`src/rtl/axi_design_pkg.sv`:
```
// Shared descriptor layout, AXI constants and FSM
// state type for the address-issue block.
package axi_design_pkg;

  localparam int DESC_W      = 78;
  localparam int DESC_ADDR_L = 0;
  localparam int DESC_ADDR_W = 64;
  localparam int DESC_BC_L   = 64;
  localparam int DESC_BC_W   = 12;
  localparam int DESC_WR_BIT = 76;
  localparam int DESC_RD_BIT = 77;

  localparam logic [2:0] AXI_SIZE_8B    = 3'd3;
  localparam logic [1:0] AXI_BURST_INCR = 2'b01;

  // up to (7 + 4095 + 7) >> 3 = 513 beats
  localparam int REM_W = 10;

  typedef enum logic [1:0] {
    IDLE,
    FETCH,
    CALC,
    ISSUE
  } state_e;

  function automatic logic [8:0] clamp_beats(
    input logic [REM_W-1:0] rem,
    input logic [8:0]       maxb
  );
    return (rem > {1'b0, maxb}) ? maxb : rem[8:0];
  endfunction

endpackage

```
`src/rtl/axi_burst_calc.sv`:
```
// Combinational burst arithmetic: total beats of a
// descriptor, current/next burst size and next address.
module axi_burst_calc
  import axi_design_pkg::*;
#(
  parameter int MAX_BEATS  = 16,
  parameter int DATA_BYTES = 8
) (
  input  logic [2:0]       addr_lo_i,
  input  logic [11:0]      bcnt_i,
  input  logic [63:0]      addr_i,
  input  logic [REM_W-1:0] rem_i,
  output logic [REM_W-1:0] total_o,
  output logic [7:0]       first_len_o,
  output logic [REM_W-1:0] rem_left_o,
  output logic [7:0]       next_len_o,
  output logic [63:0]      next_addr_o,
  output logic             last_o
);

  localparam logic [8:0] MAXB = 9'(MAX_BEATS);

  logic [12:0] sum;
  logic [8:0]  first_b;
  logic [8:0]  cur_b;
  logic [8:0]  nxt_b;

  assign sum     = 13'(addr_lo_i) + 13'(bcnt_i) + 13'd7;
  assign total_o = sum[12:3];

  assign first_b     = clamp_beats(total_o, MAXB);
  assign first_len_o = 8'(first_b - 9'd1);

  assign cur_b      = clamp_beats(rem_i, MAXB);
  assign rem_left_o = rem_i - {1'b0, cur_b};
  assign last_o     = (rem_left_o == '0);

  assign nxt_b      = clamp_beats(rem_left_o, MAXB);
  assign next_len_o = 8'(nxt_b - 9'd1);

  // later bursts start beat-aligned
  assign next_addr_o = {addr_i[63:3], 3'b000}
                     + 64'(cur_b) * 64'(DATA_BYTES);

endmodule

```
`src/rtl/axi_addr_issue.sv`:
```
// Pops transfer descriptors and issues them as a
// sequence of AXI AR or AW INCR bursts.
module axi_addr_issue
  import axi_design_pkg::*;
#(
  parameter int MAX_BEATS  = 16,
  parameter int DATA_BYTES = 8
) (
  input  logic              clk,
  input  logic              resetn,
  input  logic              ram4k_empty,
  output logic              ram4k_rd,
  input  logic [DESC_W-1:0] ram4k_rddata,
  output logic [63:0]       araddr,
  output logic [63:0]       awaddr,
  output logic [7:0]        arlen,
  output logic [7:0]        awlen,
  output logic [2:0]        arsize,
  output logic [2:0]        awsize,
  output logic [1:0]        arburst,
  output logic [1:0]        awburst,
  output logic              arvalid,
  input  logic              arready,
  output logic              awvalid,
  input  logic              awready,
  output logic              desc_done,
  output logic              desc_err
);

  state_e           state_q;
  logic             rd_q;
  logic [63:0]      d_addr_q;
  logic [11:0]      d_bc_q;
  logic             d_wr_q;
  logic             d_rd_q;
  logic [63:0]      addr_q;
  logic [7:0]       len_q;
  logic [REM_W-1:0] rem_q;
  logic             arvalid_q;
  logic             awvalid_q;
  logic             done_q;
  logic             err_q;

  logic [REM_W-1:0] total;
  logic [7:0]       first_len;
  logic [REM_W-1:0] rem_left;
  logic [7:0]       next_len;
  logic [63:0]      next_addr;
  logic             last;
  logic             hs;
  logic             drop;
  logic             bad_dir;

  axi_burst_calc #(
    .MAX_BEATS (MAX_BEATS),
    .DATA_BYTES(DATA_BYTES)
  ) u_calc (
    .addr_lo_i  (d_addr_q[2:0]),
    .bcnt_i     (d_bc_q),
    .addr_i     (addr_q),
    .rem_i      (rem_q),
    .total_o    (total),
    .first_len_o(first_len),
    .rem_left_o (rem_left),
    .next_len_o (next_len),
    .next_addr_o(next_addr),
    .last_o     (last)
  );

  assign hs      = (arvalid_q & arready)
                 | (awvalid_q & awready);
  assign bad_dir = (d_rd_q == d_wr_q);
  assign drop    = bad_dir | (d_bc_q == '0);

  always_ff @(posedge clk or negedge resetn) begin
    if (!resetn) begin
      state_q   <= IDLE;
      rd_q      <= 1'b0;
      d_addr_q  <= '0;
      d_bc_q    <= '0;
      d_wr_q    <= 1'b0;
      d_rd_q    <= 1'b0;
      addr_q    <= '0;
      len_q     <= '0;
      rem_q     <= '0;
      arvalid_q <= 1'b0;
      awvalid_q <= 1'b0;
      done_q    <= 1'b0;
      err_q     <= 1'b0;
    end else begin
      rd_q   <= 1'b0;
      done_q <= 1'b0;
      err_q  <= 1'b0;
      unique case (state_q)
        IDLE: begin
          if (!ram4k_empty) begin
            rd_q    <= 1'b1;
            state_q <= FETCH;
          end
        end
        FETCH: begin
          // data is valid the cycle after the pop
          if (!rd_q) begin
            d_addr_q <= ram4k_rddata[DESC_ADDR_L +: DESC_ADDR_W];
            d_bc_q   <= ram4k_rddata[DESC_BC_L +: DESC_BC_W];
            d_wr_q   <= ram4k_rddata[DESC_WR_BIT];
            d_rd_q   <= ram4k_rddata[DESC_RD_BIT];
            state_q  <= CALC;
          end
        end
        CALC: begin
          if (drop) begin
            done_q  <= 1'b1;
            err_q   <= bad_dir;
            state_q <= IDLE;
          end else begin
            addr_q    <= d_addr_q;
            len_q     <= first_len;
            rem_q     <= total;
            arvalid_q <= d_rd_q;
            awvalid_q <= d_wr_q;
            state_q   <= ISSUE;
          end
        end
        ISSUE: begin
          if (hs) begin
            if (last) begin
              arvalid_q <= 1'b0;
              awvalid_q <= 1'b0;
              rem_q     <= '0;
              done_q    <= 1'b1;
              state_q   <= IDLE;
            end else begin
              addr_q <= next_addr;
              len_q  <= next_len;
              rem_q  <= rem_left;
            end
          end
        end
        default: state_q <= IDLE;
      endcase
    end
  end

  assign ram4k_rd  = rd_q;
  assign araddr    = addr_q;
  assign awaddr    = addr_q;
  assign arlen     = len_q;
  assign awlen     = len_q;
  assign arsize    = AXI_SIZE_8B;
  assign awsize    = AXI_SIZE_8B;
  assign arburst   = AXI_BURST_INCR;
  assign awburst   = AXI_BURST_INCR;
  assign arvalid   = arvalid_q;
  assign awvalid   = awvalid_q;
  assign desc_done = done_q;
  assign desc_err  = err_q;

endmodule

```
`config.mk`:
```
export PLATFORM = ihp-sg13g2
export DESIGN_NAME = axi_addr_issue
export DESIGN_NICKNAME = d
export VERILOG_FILES = /design/src/rtl/axi_design_pkg.sv /design/src/rtl/axi_burst_calc.sv /design/src/rtl/axi_addr_issue.sv
export SDC_FILE = /design/constraint.sdc
export NUM_CORES = 1
export LEC_CHECK = 0
export ABC_AREA = 1
export BUFFER_PORTS_ARGS = -buffer_cell sg13g2_buf_2
export CORE_ASPECT_RATIO = 0.7
export CORE_UTILIZATION = 50
export CTS_BUF_LIST = sg13g2_buf_4
export CTS_CLUSTER_DIAMETER = 200
export CTS_CLUSTER_SIZE = 5
export DETAILED_ROUTE_END_ITERATION = 16
export PLACE_DENSITY = 0.83
export SLEW_MARGIN = 10
export SYNTH_ARGS = -nofsm -noshare
export SYNTH_HDL_FRONTEND = slang
export SYNTH_SLANG_ARGS = --single-unit
```
`constraint.sdc`:
```
create_clock -name clk -period 2.15 [get_ports clk]
set_input_delay 0.3225 -clock clk [delete_from_list [all_inputs] [get_ports clk]]
set_output_delay 0.3225 -clock clk [all_outputs]
set_load 0.02 [all_outputs]
```
After elaboration in Yosys (flattened, before gate mapping)

Cells that the tools add are included.

Flip-flop bits (word level): 167
Latch bits: 0
RAM bits: 0
ROM bits: 0
Bits of input ports: 83
Output and inout port bits: 159
Logic and storage cells: 81
Memories kept: 0

Add/sub/neg operators: 6
Multiply operators: 0
Div/mod/pow operators: 0
Magnitude comparators: 3
Equal/unequal tests: 10
Shift operators: 0
Muxes and demuxes: 35
Bitwise gates (word level): 5
Reductions and logical operators: 9

Operator list:

| cell                  | count |
|---|---|
| $mux 64               | 3 |
| $pmux 64 s2           | 1 |
| $add 64x12->64        | 1 |
| $mux 8                | 5 |
| $gt 10x5->1 const B   | 3 |
| $mux 10               | 3 |
| $pmux 10 s2           | 1 |
| $pmux 8 s2            | 1 |
| $sub 8x1->8 const B   | 2 |
| $add 13x3->13 const B | 1 |
| $add 3x12->13         | 1 |
| $logic_not 12->1      | 1 |
| $ne 2x2->1 const B    | 6 |
| $reduce_and 4->1      | 3 |
| $mux 1                | 11 |
| $logic_not 10->1      | 1 |
| $mux 2                | 5 |
| $sub 10x9->10         | 1 |
| $mux 9                | 1 |
| $pmux 2 s4            | 1 |
| $pmux 1 s2            | 3 |
| $eq 2x2->1 const B    | 2 |
| $reduce_and 3->1      | 1 |
| $and 1x1->1           | 2 |
| other kinds (7)       | 8 |

Depth between registers and ports, before layout

Gate-level depths: netlist of run 1.

Depth after elaboration: 9
Depth in mapped cells: 24
Depth with buffers taken out: 22

Cells and area by module

Synthesis of run 1 repeated with hierarchy kept, for this count alone.

Cells, all modules: 1119
Area total of the unflattened synthesis: 18613.5 µm²

By module, submodules not included:

| module         | instances | cells an instance | area an instance (µm²) | sequential area each (µm²) |
|---|---|---|---|---|
| axi_addr_issue | 1         | 745               | 15246.0                | 8181.1 |
| axi_burst_calc | 1         | 374               | 3367.5                 | 0.0 |

Worst setup path before layout of run 1

Ideal clock, no wire load.

Path kind: register to register
Start point: register rem_q[7]
End point: register addr_q[60] (netlist: araddr[60])
Library setup time: 118 ps
Arrival time: 2072 ps
Required time: 2032 ps
Path slack: -40 ps
Cell stages (with the launch flop): 25
Buffers on the path: 2
Period minus slack after synthesis: 2190 ps
Cells stage by stage: dfrbpq_1 -> nor2_2 -> nand2_2 -> nor2_2 -> nand2_2 -> inv_2 -> a21oi_2 -> nor2_2 -> nand4_1 -> nand2_2 -> nand3_1 -> buf_4 -> nor3_2 -> nand3_1 -> buf_4 -> nor3_2 -> nand2_2 -> nor2_2 -> nand2_2 -> nor2b_2 -> nand2_2 -> nand2_2 -> nand3_1 -> nand2b_2 -> nand2_2

Longest elaborated chain between the ends: 6
Elaborated cells between the ends (all ways): 10
Those cells by class: 2 x add/sub; 1 x order compare; 1 x eq/ne; 4 x mux; 2 x reduce/logical

Ends and longest elaborated chain:

| element                                         | RTL line                                    | text |
|---|---|---|
| from (decl)                                     | axi_addr_issue.sv:38                        | `logic [REM_W-1:0] rem_q;` |
| from (signal assigned)                          | axi_addr_issue.sv:119                       | `rem_q <= total;` |
| from (signal assigned)                          | axi_addr_issue.sv:136                       | `rem_q <= rem_left;` |
| $gt 10x5->1                                     | axi_design_pkg.sv:30                        | `return (rem > {1'b0, maxb}) ? maxb : rem[8:0];` |
| $mux 9                                          | axi_design_pkg.sv:30                        |  |
| $add 64x12->64 or $sub 10x9->10 (tied branches) | axi_burst_calc.sv:43, axi_burst_calc.sv:35  |  |
| $mux 64 or $logic_not 10->1 (tied branches)     | axi_addr_issue.sv:127, axi_burst_calc.sv:36 |  |
| $mux 64 or $ne 2x2->1 (tied branches)           | --                                          |  |
| $pmux 64 s2 or $reduce_and 4->1 (tied branches) | --                                          |  |
| to (signal assigned)                            | axi_addr_issue.sv:117                       | `addr_q <= d_addr_q;` |
| to (signal assigned)                            | axi_addr_issue.sv:134                       | `addr_q <= next_addr;` |
| to (decl)                                       | axi_addr_issue.sv:36                        | `logic [63:0] addr_q;` |

Several ways; a longest one is shown, not always the timed one. The select of a mux whose other input is x is not followed.
A chain may end at the register's enable or synchronous reset.

Worst setup path after layout of run 1

Start point: register rem_q[7]
End point: register addr_q[61] (netlist: araddr[61])

Same word-level chain as after synthesis.

==> flow_metrics.env, run 1 <==
export IMPL_run_status="finished with violations"
export IMPL_failed_checks="max-fanout violations, negative setup slack"
export IMPL_metal3RoutedLength_um=17900
export IMPL_finalHoldViolCount=0
export IMPL_place_port_buffers=231
export IMPL_fin_crit_sh=1.06
export IMPL_crit_fanout=4
export IMPL_timing_worst_setup_path_type="flop to flop"
export IMPL_reg2regPathDepth=20
export IMPL_worstPathArrival_ns=2.57
export IMPL_yosys_register_bits=164
export IMPL_timing_hold_worst_class="input port to flop"
export IMPL_setup_slack_ns=-0.137
export IMPL_rsz0062_at_grt="yes"
export IMPL_post_synth_num_cell_types=34
export IMPL_std_cell_rows=39
export IMPL_tritoncts_clock_tree="done"
export IMPL_worst_clock_skew_ns=0.0152
export IMPL_max_slew_margin_rel=0.835
export IMPL_grt_total_usage=0.104
export IMPL_vias_in_the_first_global_route=8441
export IMPL_tightestPinTransition_ns=0.414
export IMPL_cts_htree_levels=5
export IMPL_metal4RoutedLength_um=738
export IMPL_floorplan_die_height_um=186
export IMPL_timing_max_cap_violations=0
export IMPL_end_kind="flop"
export IMPL_critical_path_slowest_cell="dfrbpq_2"
export IMPL_mean_syn_cell_area_um2=14.3
export IMPL_via_count=8282
export IMPL_r2r_start="rem_q[7]$_DFFE_PN0P_"
export IMPL_setup_reg_to_reg_worst_slack_ns=-0.14
export IMPL_path_delay_family="simple AND/OR/NAND/NOR gates"
export IMPL_reg2reg_to="araddr[61]$_DFFE_PN0P_"
export IMPL_yosys_warnings=1
export IMPL_gr_total_overflow=0
export IMPL_dominantRegCellSynth="dfrbpq_1"
export IMPL_grt_start_max_net_pins=17
export IMPL_max_stage_delay_ns=0.19
export IMPL_cp_num_cells=20
export IMPL_setup_violations_final=29
export IMPL_worstSetupStartpointType="flop"
export IMPL_num_fill_cells=1655
export IMPL_wl_final_um=37400
export IMPL_cts_sink_count=164
export IMPL_antennaDiodeCount=0
export IMPL_clk_insertion_delay_late_ns=0.40
export IMPL_critical_path_most_common_cell="nand2_2"
export IMPL_synthesis_instances=1140
export IMPL_post_synth_top_area_fraction=0.493
export IMPL_p_leak_nw=866
export IMPL_cp_required_ns=2.43
export IMPL_min_period_ns=2.29
export IMPL_drc_violation_count_after_routing=0
export IMPL_critPathCapture="araddr[61]$_DFFE_PN0P_"
export IMPL_drive_gt1_frac=0.251
export IMPL_worst_setup_path_startpoint="rem_q[7]$_DFFE_PN0P_"
export IMPL_finalNetCount=1551
export IMPL_ant_nets=0
export IMPL_drt_wirelength_per_cell_um=25.4
export IMPL_cp_buffers_inverters=1
export IMPL_netlist_top_cells_area="dfrbpq_1, a21oi_1, o21ai_1, buf_1, inv_1"
export IMPL_synth_largest_area_cell="dfrbpq_1"
export IMPL_grt_pass1_wl_um=56500
export IMPL_placeableCoreArea_mm2=0.0317
export IMPL_timing_final_max_slew_violations=0
export IMPL_most_frequent_cells_after_synthesis="dfrbpq_1, inv_1, a21oi_1"
export IMPL_drt_pre_antenna_iters=4
export IMPL_clock_path_buffers=3
export IMPL_antenna_found_initial=0
export IMPL_irDropWorstVdd_uv=12000
export IMPL_area_delta_synth_final_pct=20.8
export IMPL_dpl_cell_area_mm2=0.0185
export IMPL_crit_chain="nor2_2 > nand2_2 > nor2_2 > nand3_1 > nand2_2 > a21oi_2 > nand2_2 > nand4_1 > nand2_2 > nand3_1 > nor3_2 > nand4_1 > buf_4 > nor2_2 > nand2_2 > nor3_2 > nand3_1 > xnor2_1 > o21ai_1 > nand2_1"
export IMPL_power_per_cell_area_mw_per_mm2=721
export IMPL_multi_input_comb_area_mm2=0.00639
export IMPL_num_tap_cells=0
export IMPL_drv_fanout=1
export IMPL_mappedNetlistArea_mm2=0.0163
export IMPL_clkTransAtPathRegs_ns=0.04
export IMPL_maxClockFrequency_ghz=0.437
export IMPL_cts_root_buffer="buf_4"
export IMPL_avgViaCountPerCell=5.63
export IMPL_routabilityCongestion=0.579
export IMPL_finalInstanceArea_mm2=0.0197
export IMPL_dieArea_mm2=0.0466
export IMPL_route_layer_metal2_wl_um=18700
export IMPL_tritoncts_num_buffers=49
export IMPL_dieWidth_um=251
export IMPL_area_sequential_mm2=0.00804
export IMPL_dpl_hpwl_um=29700
export IMPL_synth_seq_area_share=0.493
export IMPL_post_route_util=0.621
export IMPL_detail_route_iter0_violations=516
export IMPL_starting_utilization_of_the_core_area=0.514
export IMPL_design_portCount=242
[worst reg2reg max path, stage by stage (launching register included)]
cell and delay (ns):
dfrbpq_2 0.19, nor2_2 0.07, nand2_2 0.06, nor2_2 0.09, nand3_1 0.17, nand2_2 0.07
a21oi_2 0.08, nand2_2 0.04, nand4_1 0.11, nand2_2 0.06, nand3_1 0.15, nor3_2 0.14
nand4_1 0.13, buf_4 0.12, nor2_2 0.09, nand2_2 0.08, nor3_2 0.11, nand3_1 0.11
xnor2_1 0.12, o21ai_1 0.10, nand2_1 0.06
[timing repair]
item | in CTS | in global routing
hold buffers | 0 | 1
pin swaps | 7 | 22
hold endpoints to repair | 0 | 1
setup buffers | 17 | 24
setup endpoints to repair | 27 | 42
gates resized for setup | 13 | 39
[registers in the layout (all words and copies together) (netlist names)]
name / flops
d_addr_q: 64
desc_done: 1
awvalid: 1
d_bc_q: 12
d_wr_q: 1
d_rd_q: 1
desc_err: 1
arlen: 5
araddr: 64
arvalid: 1
rem_q: 10
ram4k_rd: 1
state_q: 2
[how the worst min path moves through the flow]
| stage | from | end | slack [ns] | depth (start not counted) |
|---|---|---|---|---|
| final | ram4k_rddata[45] | d_addr_q[45]$_DFFE_PN0P_ | 0.09 | 3 |
| after global routing | ram4k_rddata[35] | d_addr_q[35]$_DFFE_PN0P_ | 0.04 | 3 |
| after CTS | ram4k_empty | ram4k_rd$_DFF_PN0_ | 0.03 | 2 |
| after detailed placement | arlen[7]$_DFFE_PN0P_ | arlen[7]$_DFFE_PN0P_ | 0.27 | 1 |
| after global placement | arlen[7]$_DFFE_PN0P_ | arlen[7]$_DFFE_PN0P_ | 0.28 | 1 |
| after floorplan | state_q[1]$_DFFE_PN0P_ | ram4k_rd$_DFF_PN0_ | 0.26 | 1 |
[per-layer routing]
layer / global-route usage / share of wire / vias to the layer above
Metal1: - / - / 4403
Metal2: 0.238 / 0.50 / 3698
Metal3: 0.181 / 0.48 / 179
Metal4: 0 / 0.020 / 2
Metal5: 0 / 0.000080 / -
[kinds of logic after synthesis]
kind of cell              count (synthesis)  share of synthesized area
and+or+nand+nor                         315                      0.160
buffers and inverters                   303                      0.120
AOI/OAI and AO/OA                       298                      0.169
DFF                                     164                      0.493
xor gates and xnor gates                 40                     0.0357
muxes                                    18                     0.0201
other                                     2                   0.000891
[stage by stage]
stage | setup slack, ns | TNS (ns) | std cells | hold slack, ns | total power, mW
after global routing | -0.354 | -8.40 | 1471 | 0.0420 | 15.0
after floorplan | -0.0376 | -0.0610 | 1148 | 0.258 | 10.4
final | -0.137 | -2.42 | 1471 | 0.0938 | 14.2
after detailed placement | -0.151 | -1.84 | 1385 | 0.271 | 12.5
after global placement | -0.000693 | -0.000693 | 1385 | 0.278 | 12.3
after CTS | -0.131 | -1.38 | 1455 | 0.0260 | 14.1
[final cells by class]
cell class                      count  share of cell area
Inverter                          169              0.0479
Sequential cell                   164               0.409
Multi-Input combinational cell    671               0.325
Tie cell                           10             0.00369
Clock inverter                      5             0.00138
Clock buffer                       49              0.0361
Timing Repair Buffer              403               0.177
[power breakdown]
part           total (mW)  switching, mW  internal [mW]
clock network        1.60          0.764          0.839
logic                5.62           3.54           2.08
registers            6.97          0.791           6.18
total                14.2           5.09           9.09
[layout by cell type, fill, tap and decap left out, types with 7 or more instances in the layout]
master,n
a21oi_1,144
a22oi_1,17
buf_1,148
buf_2,245
buf_4,53
dfrbpq_1,160
inv_1,166
mux2_1,18
nand2_1,84
nand2_2,21
nand3_1,28
nor2_1,99
nor2_2,16
nor2b_1,7
nor3_1,22
nor3_2,9
nor4_1,12
o21ai_1,129
xnor2_1,32
xor2_1,8
Note: power is estimated with default switching activity, not from simulation.
==> run 2: changes to the inputs <==
Settings changed: CELL_PAD_IN_SITES_DETAIL_PLACEMENT from default to 2, CELL_PAD_IN_SITES_GLOBAL_PLACEMENT from default to 2, CORE_UTILIZATION 50 to 31, GPL_TIMING_DRIVEN from default to 0.
==> run 2 against run 1 <==
Compared with the run above: the run still ends with max-fanout violations, negative setup slack unresolved; via count increased by 8.9%; final area increased by 5.8%; clock power grew 5%; sequential share of layout area fell by 2.2 points; clock-buffer cell count unchanged; setup slack lost 0.32 ns; register-to-register slack worse by 0.32 ns; flip-flop and latch count unchanged; combinational power rose by 17%; first-iteration DRC count decreased by 42%; non-clock buffer count increased by 119; power increased by 7.4%; highest routed layer is now Metal4.
==> flow_metrics.env, run 2 (synthesis results as in run 1) <==
export IMPL_power_per_cell_area_mw_per_mm2=732
export IMPL_finalHoldViolCount=0
export IMPL_run_status="finished with violations"
export IMPL_drive_gt1_frac=0.261
export IMPL_failed_checks="max-fanout violations, negative setup slack"
export IMPL_area_sequential_mm2=0.00806
export IMPL_crit_fanout=4
export IMPL_worstSetupStartpointType="flop"
export IMPL_vias_in_the_first_global_route=9987
export IMPL_tightestPinTransition_ns=0.470
export IMPL_max_slew_margin_rel=0.812
export IMPL_dpl_hpwl_um=41300
export IMPL_worst_hold_startpoint="ram4k_rddata[72]"
export IMPL_num_fill_cells=3588
export IMPL_drv_fanout=1
export IMPL_drt_pre_antenna_iters=4
export IMPL_timing_hold_worst_class="input port to flop"
export IMPL_reg2regPathDepth=24
export IMPL_gr_total_overflow=0
export IMPL_layoutNonFillerInstCount=1591
export IMPL_area_delta_synth_final_pct=27.9
export IMPL_layout_cells_most_common="buf_2"
export IMPL_fin_crit_sh=1.21
export IMPL_rsz0062_at_grt="yes"
export IMPL_cts_root_buffer="buf_4"
export IMPL_timing_final_max_slew_violations=0
export IMPL_routabilityCongestion=0.549
export IMPL_starting_utilization_of_the_core_area=0.315
export IMPL_hold_depth=3
export IMPL_setup_slack_ns=-0.457
export IMPL_end_kind="flop"
export IMPL_timing_worst_setup_path_type="flop to flop"
export IMPL_avgViaCountPerCell=5.67
export IMPL_clock_path_buffers=3
export IMPL_total_power_mw=15.2
export IMPL_tritoncts_clock_tree="done"
export IMPL_floorplan_die_height_um=227
export IMPL_setup_violations_final=37
export IMPL_top_library_cells_by_usage_in_the_layout_fill_and_taps_aside="buf_2, buf_1, inv_1"
export IMPL_std_cell_rows=50
export IMPL_antenna_found_initial=0
export IMPL_clkTransAtPathRegs_ns=0.05
export IMPL_ant_nets=0
export IMPL_drc_violation_count_after_routing=0
export IMPL_via_count=9023
export IMPL_clk_insertion_delay_late_ns=0.41
export IMPL_min_period_ns=2.61
export IMPL_grt_pass1_wl_um=77400
export IMPL_setup_reg_to_reg_worst_slack_ns=-0.46
export IMPL_critical_path_slowest_cell="dfrbpq_2"
export IMPL_grt_start_max_net_pins=17
export IMPL_grt_total_usage=0.0967
export IMPL_multi_input_comb_area_mm2=0.00650
export IMPL_reg2reg_to="araddr[60]$_DFFE_PN0P_"
export IMPL_timing_max_cap_violations=0
export IMPL_place_port_buffers=231
export IMPL_tritoncts_num_buffers=49
export IMPL_wl_final_um=53200
export IMPL_worst_setup_path_startpoint="rem_q[7]$_DFFE_PN0P_"
export IMPL_worstPathArrival_ns=2.90
export IMPL_dieWidth_um=309
export IMPL_critPathCapture="araddr[60]$_DFFE_PN0P_"
export IMPL_r2r_start="rem_q[7]$_DFFE_PN0P_"
export IMPL_num_tap_cells=0
export IMPL_detail_route_iter0_violations=301
export IMPL_design_portCount=242
export IMPL_antennaDiodeCount=0
export IMPL_post_place_cells=1454
export IMPL_crit_chain="nor2_2 > nand2_2 > nor2_2 > nand2_2 > inv_4 > nand3_1 > nand2_2 > nand4_1 > nand2_2 > nand3_1 > buf_4 > nor3_2 > buf_2 > nand3_1 > buf_4 > nor3_2 > nand2_2 > nor2_2 > nand2_2 > nor2b_2 > nand3_1 > nand3_1 > nand2b_2 > nand2_2"
export IMPL_cts_sink_count=164
export IMPL_irDropWorstVdd_uv=17000
export IMPL_critical_path_most_common_cell="nand2_2"
export IMPL_finalNetCount=1670
export IMPL_maxClockFrequency_ghz=0.384
export IMPL_cts_htree_levels=5
export IMPL_max_stage_delay_ns=0.19
export IMPL_cp_required_ns=2.45
export IMPL_dieArea_mm2=0.0700
export IMPL_worst_clock_skew_ns=0.0173
export IMPL_placeableCoreArea_mm2=0.0517
export IMPL_p_leak_nw=2000
export IMPL_drt_wirelength_per_cell_um=33.4
run 2: changes by cell type in the layout (fill, tap and decap cells not counted), sizes merged:
cell | previous run | this run
inv | 174 | 175
buf | 451 | 570
run 2: report_power, final:
group	total [mW]	internal, mW	switching, mW
sequential	7.01	6.19	0.828
combinational	6.55	2.36	4.19
clock	1.68	0.843	0.834
run 2: cell type report:
type / count / area share
timing repair buffer: 389 / 0.166
sequential: 164 / 0.387
multi-input combinational: 671 / 0.312
tie: 10 / 0.00349
clock buffer: 49 / 0.0342
buffer: 133 / 0.0491
clock inverter: 6 / 0.00157
inverter: 169 / 0.0465
run 2: layer usage:
metal | vias up | GRT usage | wire length (um)
Metal1 | 4643 | - | -
Metal5 | - | 0 | 0
Metal2 | 4292 | 0.222 | 27300
Metal4 | 0 | 0.00121 | 897
Metal3 | 88 | 0.168 | 24900
run 2: critical path: cells and delay by family (launching register included):
kind                   cells  cell delay [ns]
DFF                        1             0.19
and+or+nand+nor           20             1.90
buffers and inverters      4             0.38
run 2: repair_timing:
item,CTS,global route
setup endpoints to repair,56,60
hold buffers,0,1
hold endpoints to repair,0,1
pin swaps,39,52
gates resized for setup,59,62
setup buffers,73,47
run 2: stage by stage:
step                      area, um^2   util  TNS [ns]  hold WS, ns  setup WS [ns]
final                          20800  0.403    -10.23       0.0890         -0.457
after global routing           20800  0.403    -16.54       0.0409         -0.599
after CTS                      20400  0.395    -10.09       0.0156         -0.408
after detailed placement       19000  0.367    -19.68        0.276         -0.743
after global placement         18400  0.357    -94.33        0.279         -0.594
after floorplan                16300      -   -0.0610        0.258        -0.0376
run 2: how the worst min path moves through the flow:
| stage | slack (ns) | end |
|---|---|---|
| finish | 0.09 | d_bc_q[8]$_DFFE_PN0P_ |
| global route | 0.04 | d_addr_q[37]$_DFFE_PN0P_ |
| CTS | 0.02 | ram4k_rd$_DFF_PN0_ |
| detailed placement | 0.28 | arlen[7]$_DFFE_PN0P_ |
| global placement | 0.28 | ram4k_rd$_DFF_PN0_ |
| floorplan | 0.26 | ram4k_rd$_DFF_PN0_ |
==> run 3: changes to the inputs <==
Settings changed: CORE_ASPECT_RATIO 0.7 to default.
==> run 3 against run 2 <==
Compared with the run above: the flow still finishes with violations (max-fanout violations, negative setup slack); power up 0.15%; via count increased by 3.1%; wire length increased by 2.5%; clock-buffer cell count unchanged; sequential share of layout area about the same; global-route usage up 0.16 points; maximum frequency grew 0.39%; largest power group unchanged.
==> flow_metrics.env, run 3 (synthesis results as in run 1) <==
export IMPL_run_status="finished with violations"
export IMPL_failed_checks="max-fanout violations, negative setup slack"
export IMPL_dpl_hpwl_um=41500
export IMPL_fin_crit_sh=1.21
export IMPL_tritoncts_num_buffers=49
export IMPL_area_delta_synth_final_pct=27.7
export IMPL_dieWidth_um=264
export IMPL_finalNetCount=1670
export IMPL_grt_start_max_net_pins=17
export IMPL_place_port_buffers=231
export IMPL_tritoncts_clock_tree="done"
export IMPL_cp_num_cells=25
export IMPL_post_place_cells=1455
export IMPL_drt_pre_antenna_iters=5
export IMPL_grt_pass1_wl_um=77900
export IMPL_top_library_cells_by_usage_in_the_layout_fill_and_taps_aside="buf_1, buf_2, inv_1"
export IMPL_setup_slack_ns=-0.447
export IMPL_max_slew_margin_rel=0.836
export IMPL_starting_utilization_of_the_core_area=0.314
export IMPL_p_leak_nw=2000
export IMPL_critical_path_most_common_cell="nand2_2"
export IMPL_drc_violation_count_after_routing=0
export IMPL_vias_in_the_first_global_route=9953
export IMPL_num_tap_cells=0
export IMPL_drv_fanout=1
export IMPL_grt_total_usage=0.0983
export IMPL_crit_fanout=5
export IMPL_fin_tns_setup_ns=-11.27
export IMPL_dp_worst_setup_slack_ns=-0.681
export IMPL_maxClockFrequency_ghz=0.385
export IMPL_antenna_found_initial=0
export IMPL_min_period_ns=2.60
export IMPL_std_cell_rows=60
export IMPL_layout_cells_most_common="buf_1"
export IMPL_path_delay_family="simple AND/OR/NAND/NOR gates"
export IMPL_timing_hold_worst_class="input port to flop"
export IMPL_clock_path_buffers=3
export IMPL_reg2regPathDepth=25
export IMPL_cts_htree_levels=5
export IMPL_rsz0062_at_grt="yes"
export IMPL_finalHoldViolCount=0
export IMPL_timing_worst_setup_path_type="flop to flop"
export IMPL_gr_total_overflow=0
export IMPL_avgViaCountPerCell=5.85
export IMPL_max_stage_delay_ns=0.20
export IMPL_cp_required_ns=2.42
export IMPL_tightestPinTransition_ns=0.410
export IMPL_wl_final_um=54500
export IMPL_total_power_mw=15.3
export IMPL_critical_path_slowest_cell="dfrbpq_2"
export IMPL_design_portCount=242
export IMPL_setup_violations_final=36
export IMPL_timing_max_cap_violations=0
export IMPL_drt_wirelength_per_cell_um=34.3
export IMPL_antennaDiodeCount=0
export IMPL_dieArea_mm2=0.0698
export IMPL_power_per_cell_area_mw_per_mm2=734
export IMPL_layoutNonFillerInstCount=1590
export IMPL_placeableCoreArea_mm2=0.0518
export IMPL_hold_depth=3
export IMPL_cp_buffers_inverters=7
export IMPL_via_count=9307
export IMPL_worst_clock_skew_ns=0.0160
export IMPL_drive_gt1_frac=0.254
export IMPL_worstSetupStartpointType="flop"
export IMPL_worstPathArrival_ns=2.87
export IMPL_irDropWorstVdd_uv=16400
export IMPL_detail_route_iter0_violations=502
export IMPL_ant_nets=0
export IMPL_timing_final_max_slew_violations=0
export IMPL_cts_sink_count=164
export IMPL_post_route_util=0.401
export IMPL_routabilityCongestion=0.528
export IMPL_clkTransAtPathRegs_ns=0.05
export IMPL_cts_root_buffer="buf_4"
export IMPL_end_kind="flop"
export IMPL_clk_insertion_delay_late_ns=0.41
export IMPL_floorplan_die_height_um=264
## run 3: cell types whose count changed in the layout (fill, tap and decap cells not counted), sizes merged
cell / previous run / this run
inv: 175 / 174
## run 3: worst reg2reg max path: cells and delay by family, from the launching register on
| family | cells | stage delay [ns] |
|---|---|---|
| flip-flops | 1 | 0.20 |
| buffers and inverters | 7 | 0.66 |
| AO/OA/AOI/OAI | 2 | 0.18 |
| AND/OR/NAND/NOR | 16 | 1.44 |
## run 3: final cells by class
class / instances / area [um^2]
plain buffers: 133 / 1020
clock buffers: 49 / 711
clock inverters: 5 / 27.2
fillers: 3615 / 31000
inverters: 169 / 969
multi-input cells: 671 / 6480
flip-flops and latches: 164 / 8050
tie cells: 10 / 72.6
repair buffers: 389 / 3460
## run 3: metrics by stage
stage          area [um^2]  hold WS [ns]
2_1_floorplan        16300         0.258
3_3_place_gp         18400         0.281
3_5_place_dp         19000         0.283
4_1_cts              20200        0.0188
5_1_grt              20800        0.0491
6_report             20800        0.0884
## run 3: power breakdown
part           internal [mW]  switching [mW]
Sequential              6.18           0.845
Combinational           2.33            4.21
Clock                  0.842           0.852
## run 3: path summary, 6_finish.rpt
kind / start / to / slack, ns
worst max-delay path: rem_q[8]$_DFFE_PN0P_ / araddr[62]$_DFFE_PN0P_ / -0.45
worst min-delay path: ram4k_rddata[76] / d_wr_q$_DFFE_PN0P_ / 0.09
worst max register to register: rem_q[8]$_DFFE_PN0P_ / araddr[62]$_DFFE_PN0P_ / -0.45
worst min register to register: d_addr_q[8]$_DFFE_PN0P_ / d_addr_q[8]$_DFFE_PN0P_ / 0.30
max in group asynchronous: resetn / araddr[33]$_DFFE_PN0P_ / 1.21
min in group asynchronous: resetn / d_addr_q[57]$_DFFE_PN0P_ / 0.31
## run 3: routing by layer
layer	routed length (um)	vias up	global-route usage
Metal5	20	-	0
Metal1	-	4651	-
Metal2	29600	4469	0.245
Metal4	1350	2	0.000742
Metal3	23500	185	0.156
## run 3: timing repair
action	in CTS	in global routing
gates resized for setup	43	61
setup buffers	48	56
endpoints found under the hold margin	0	1
endpoints found under the setup margin	50	56
hold buffers	0	1
pin swaps	32	39
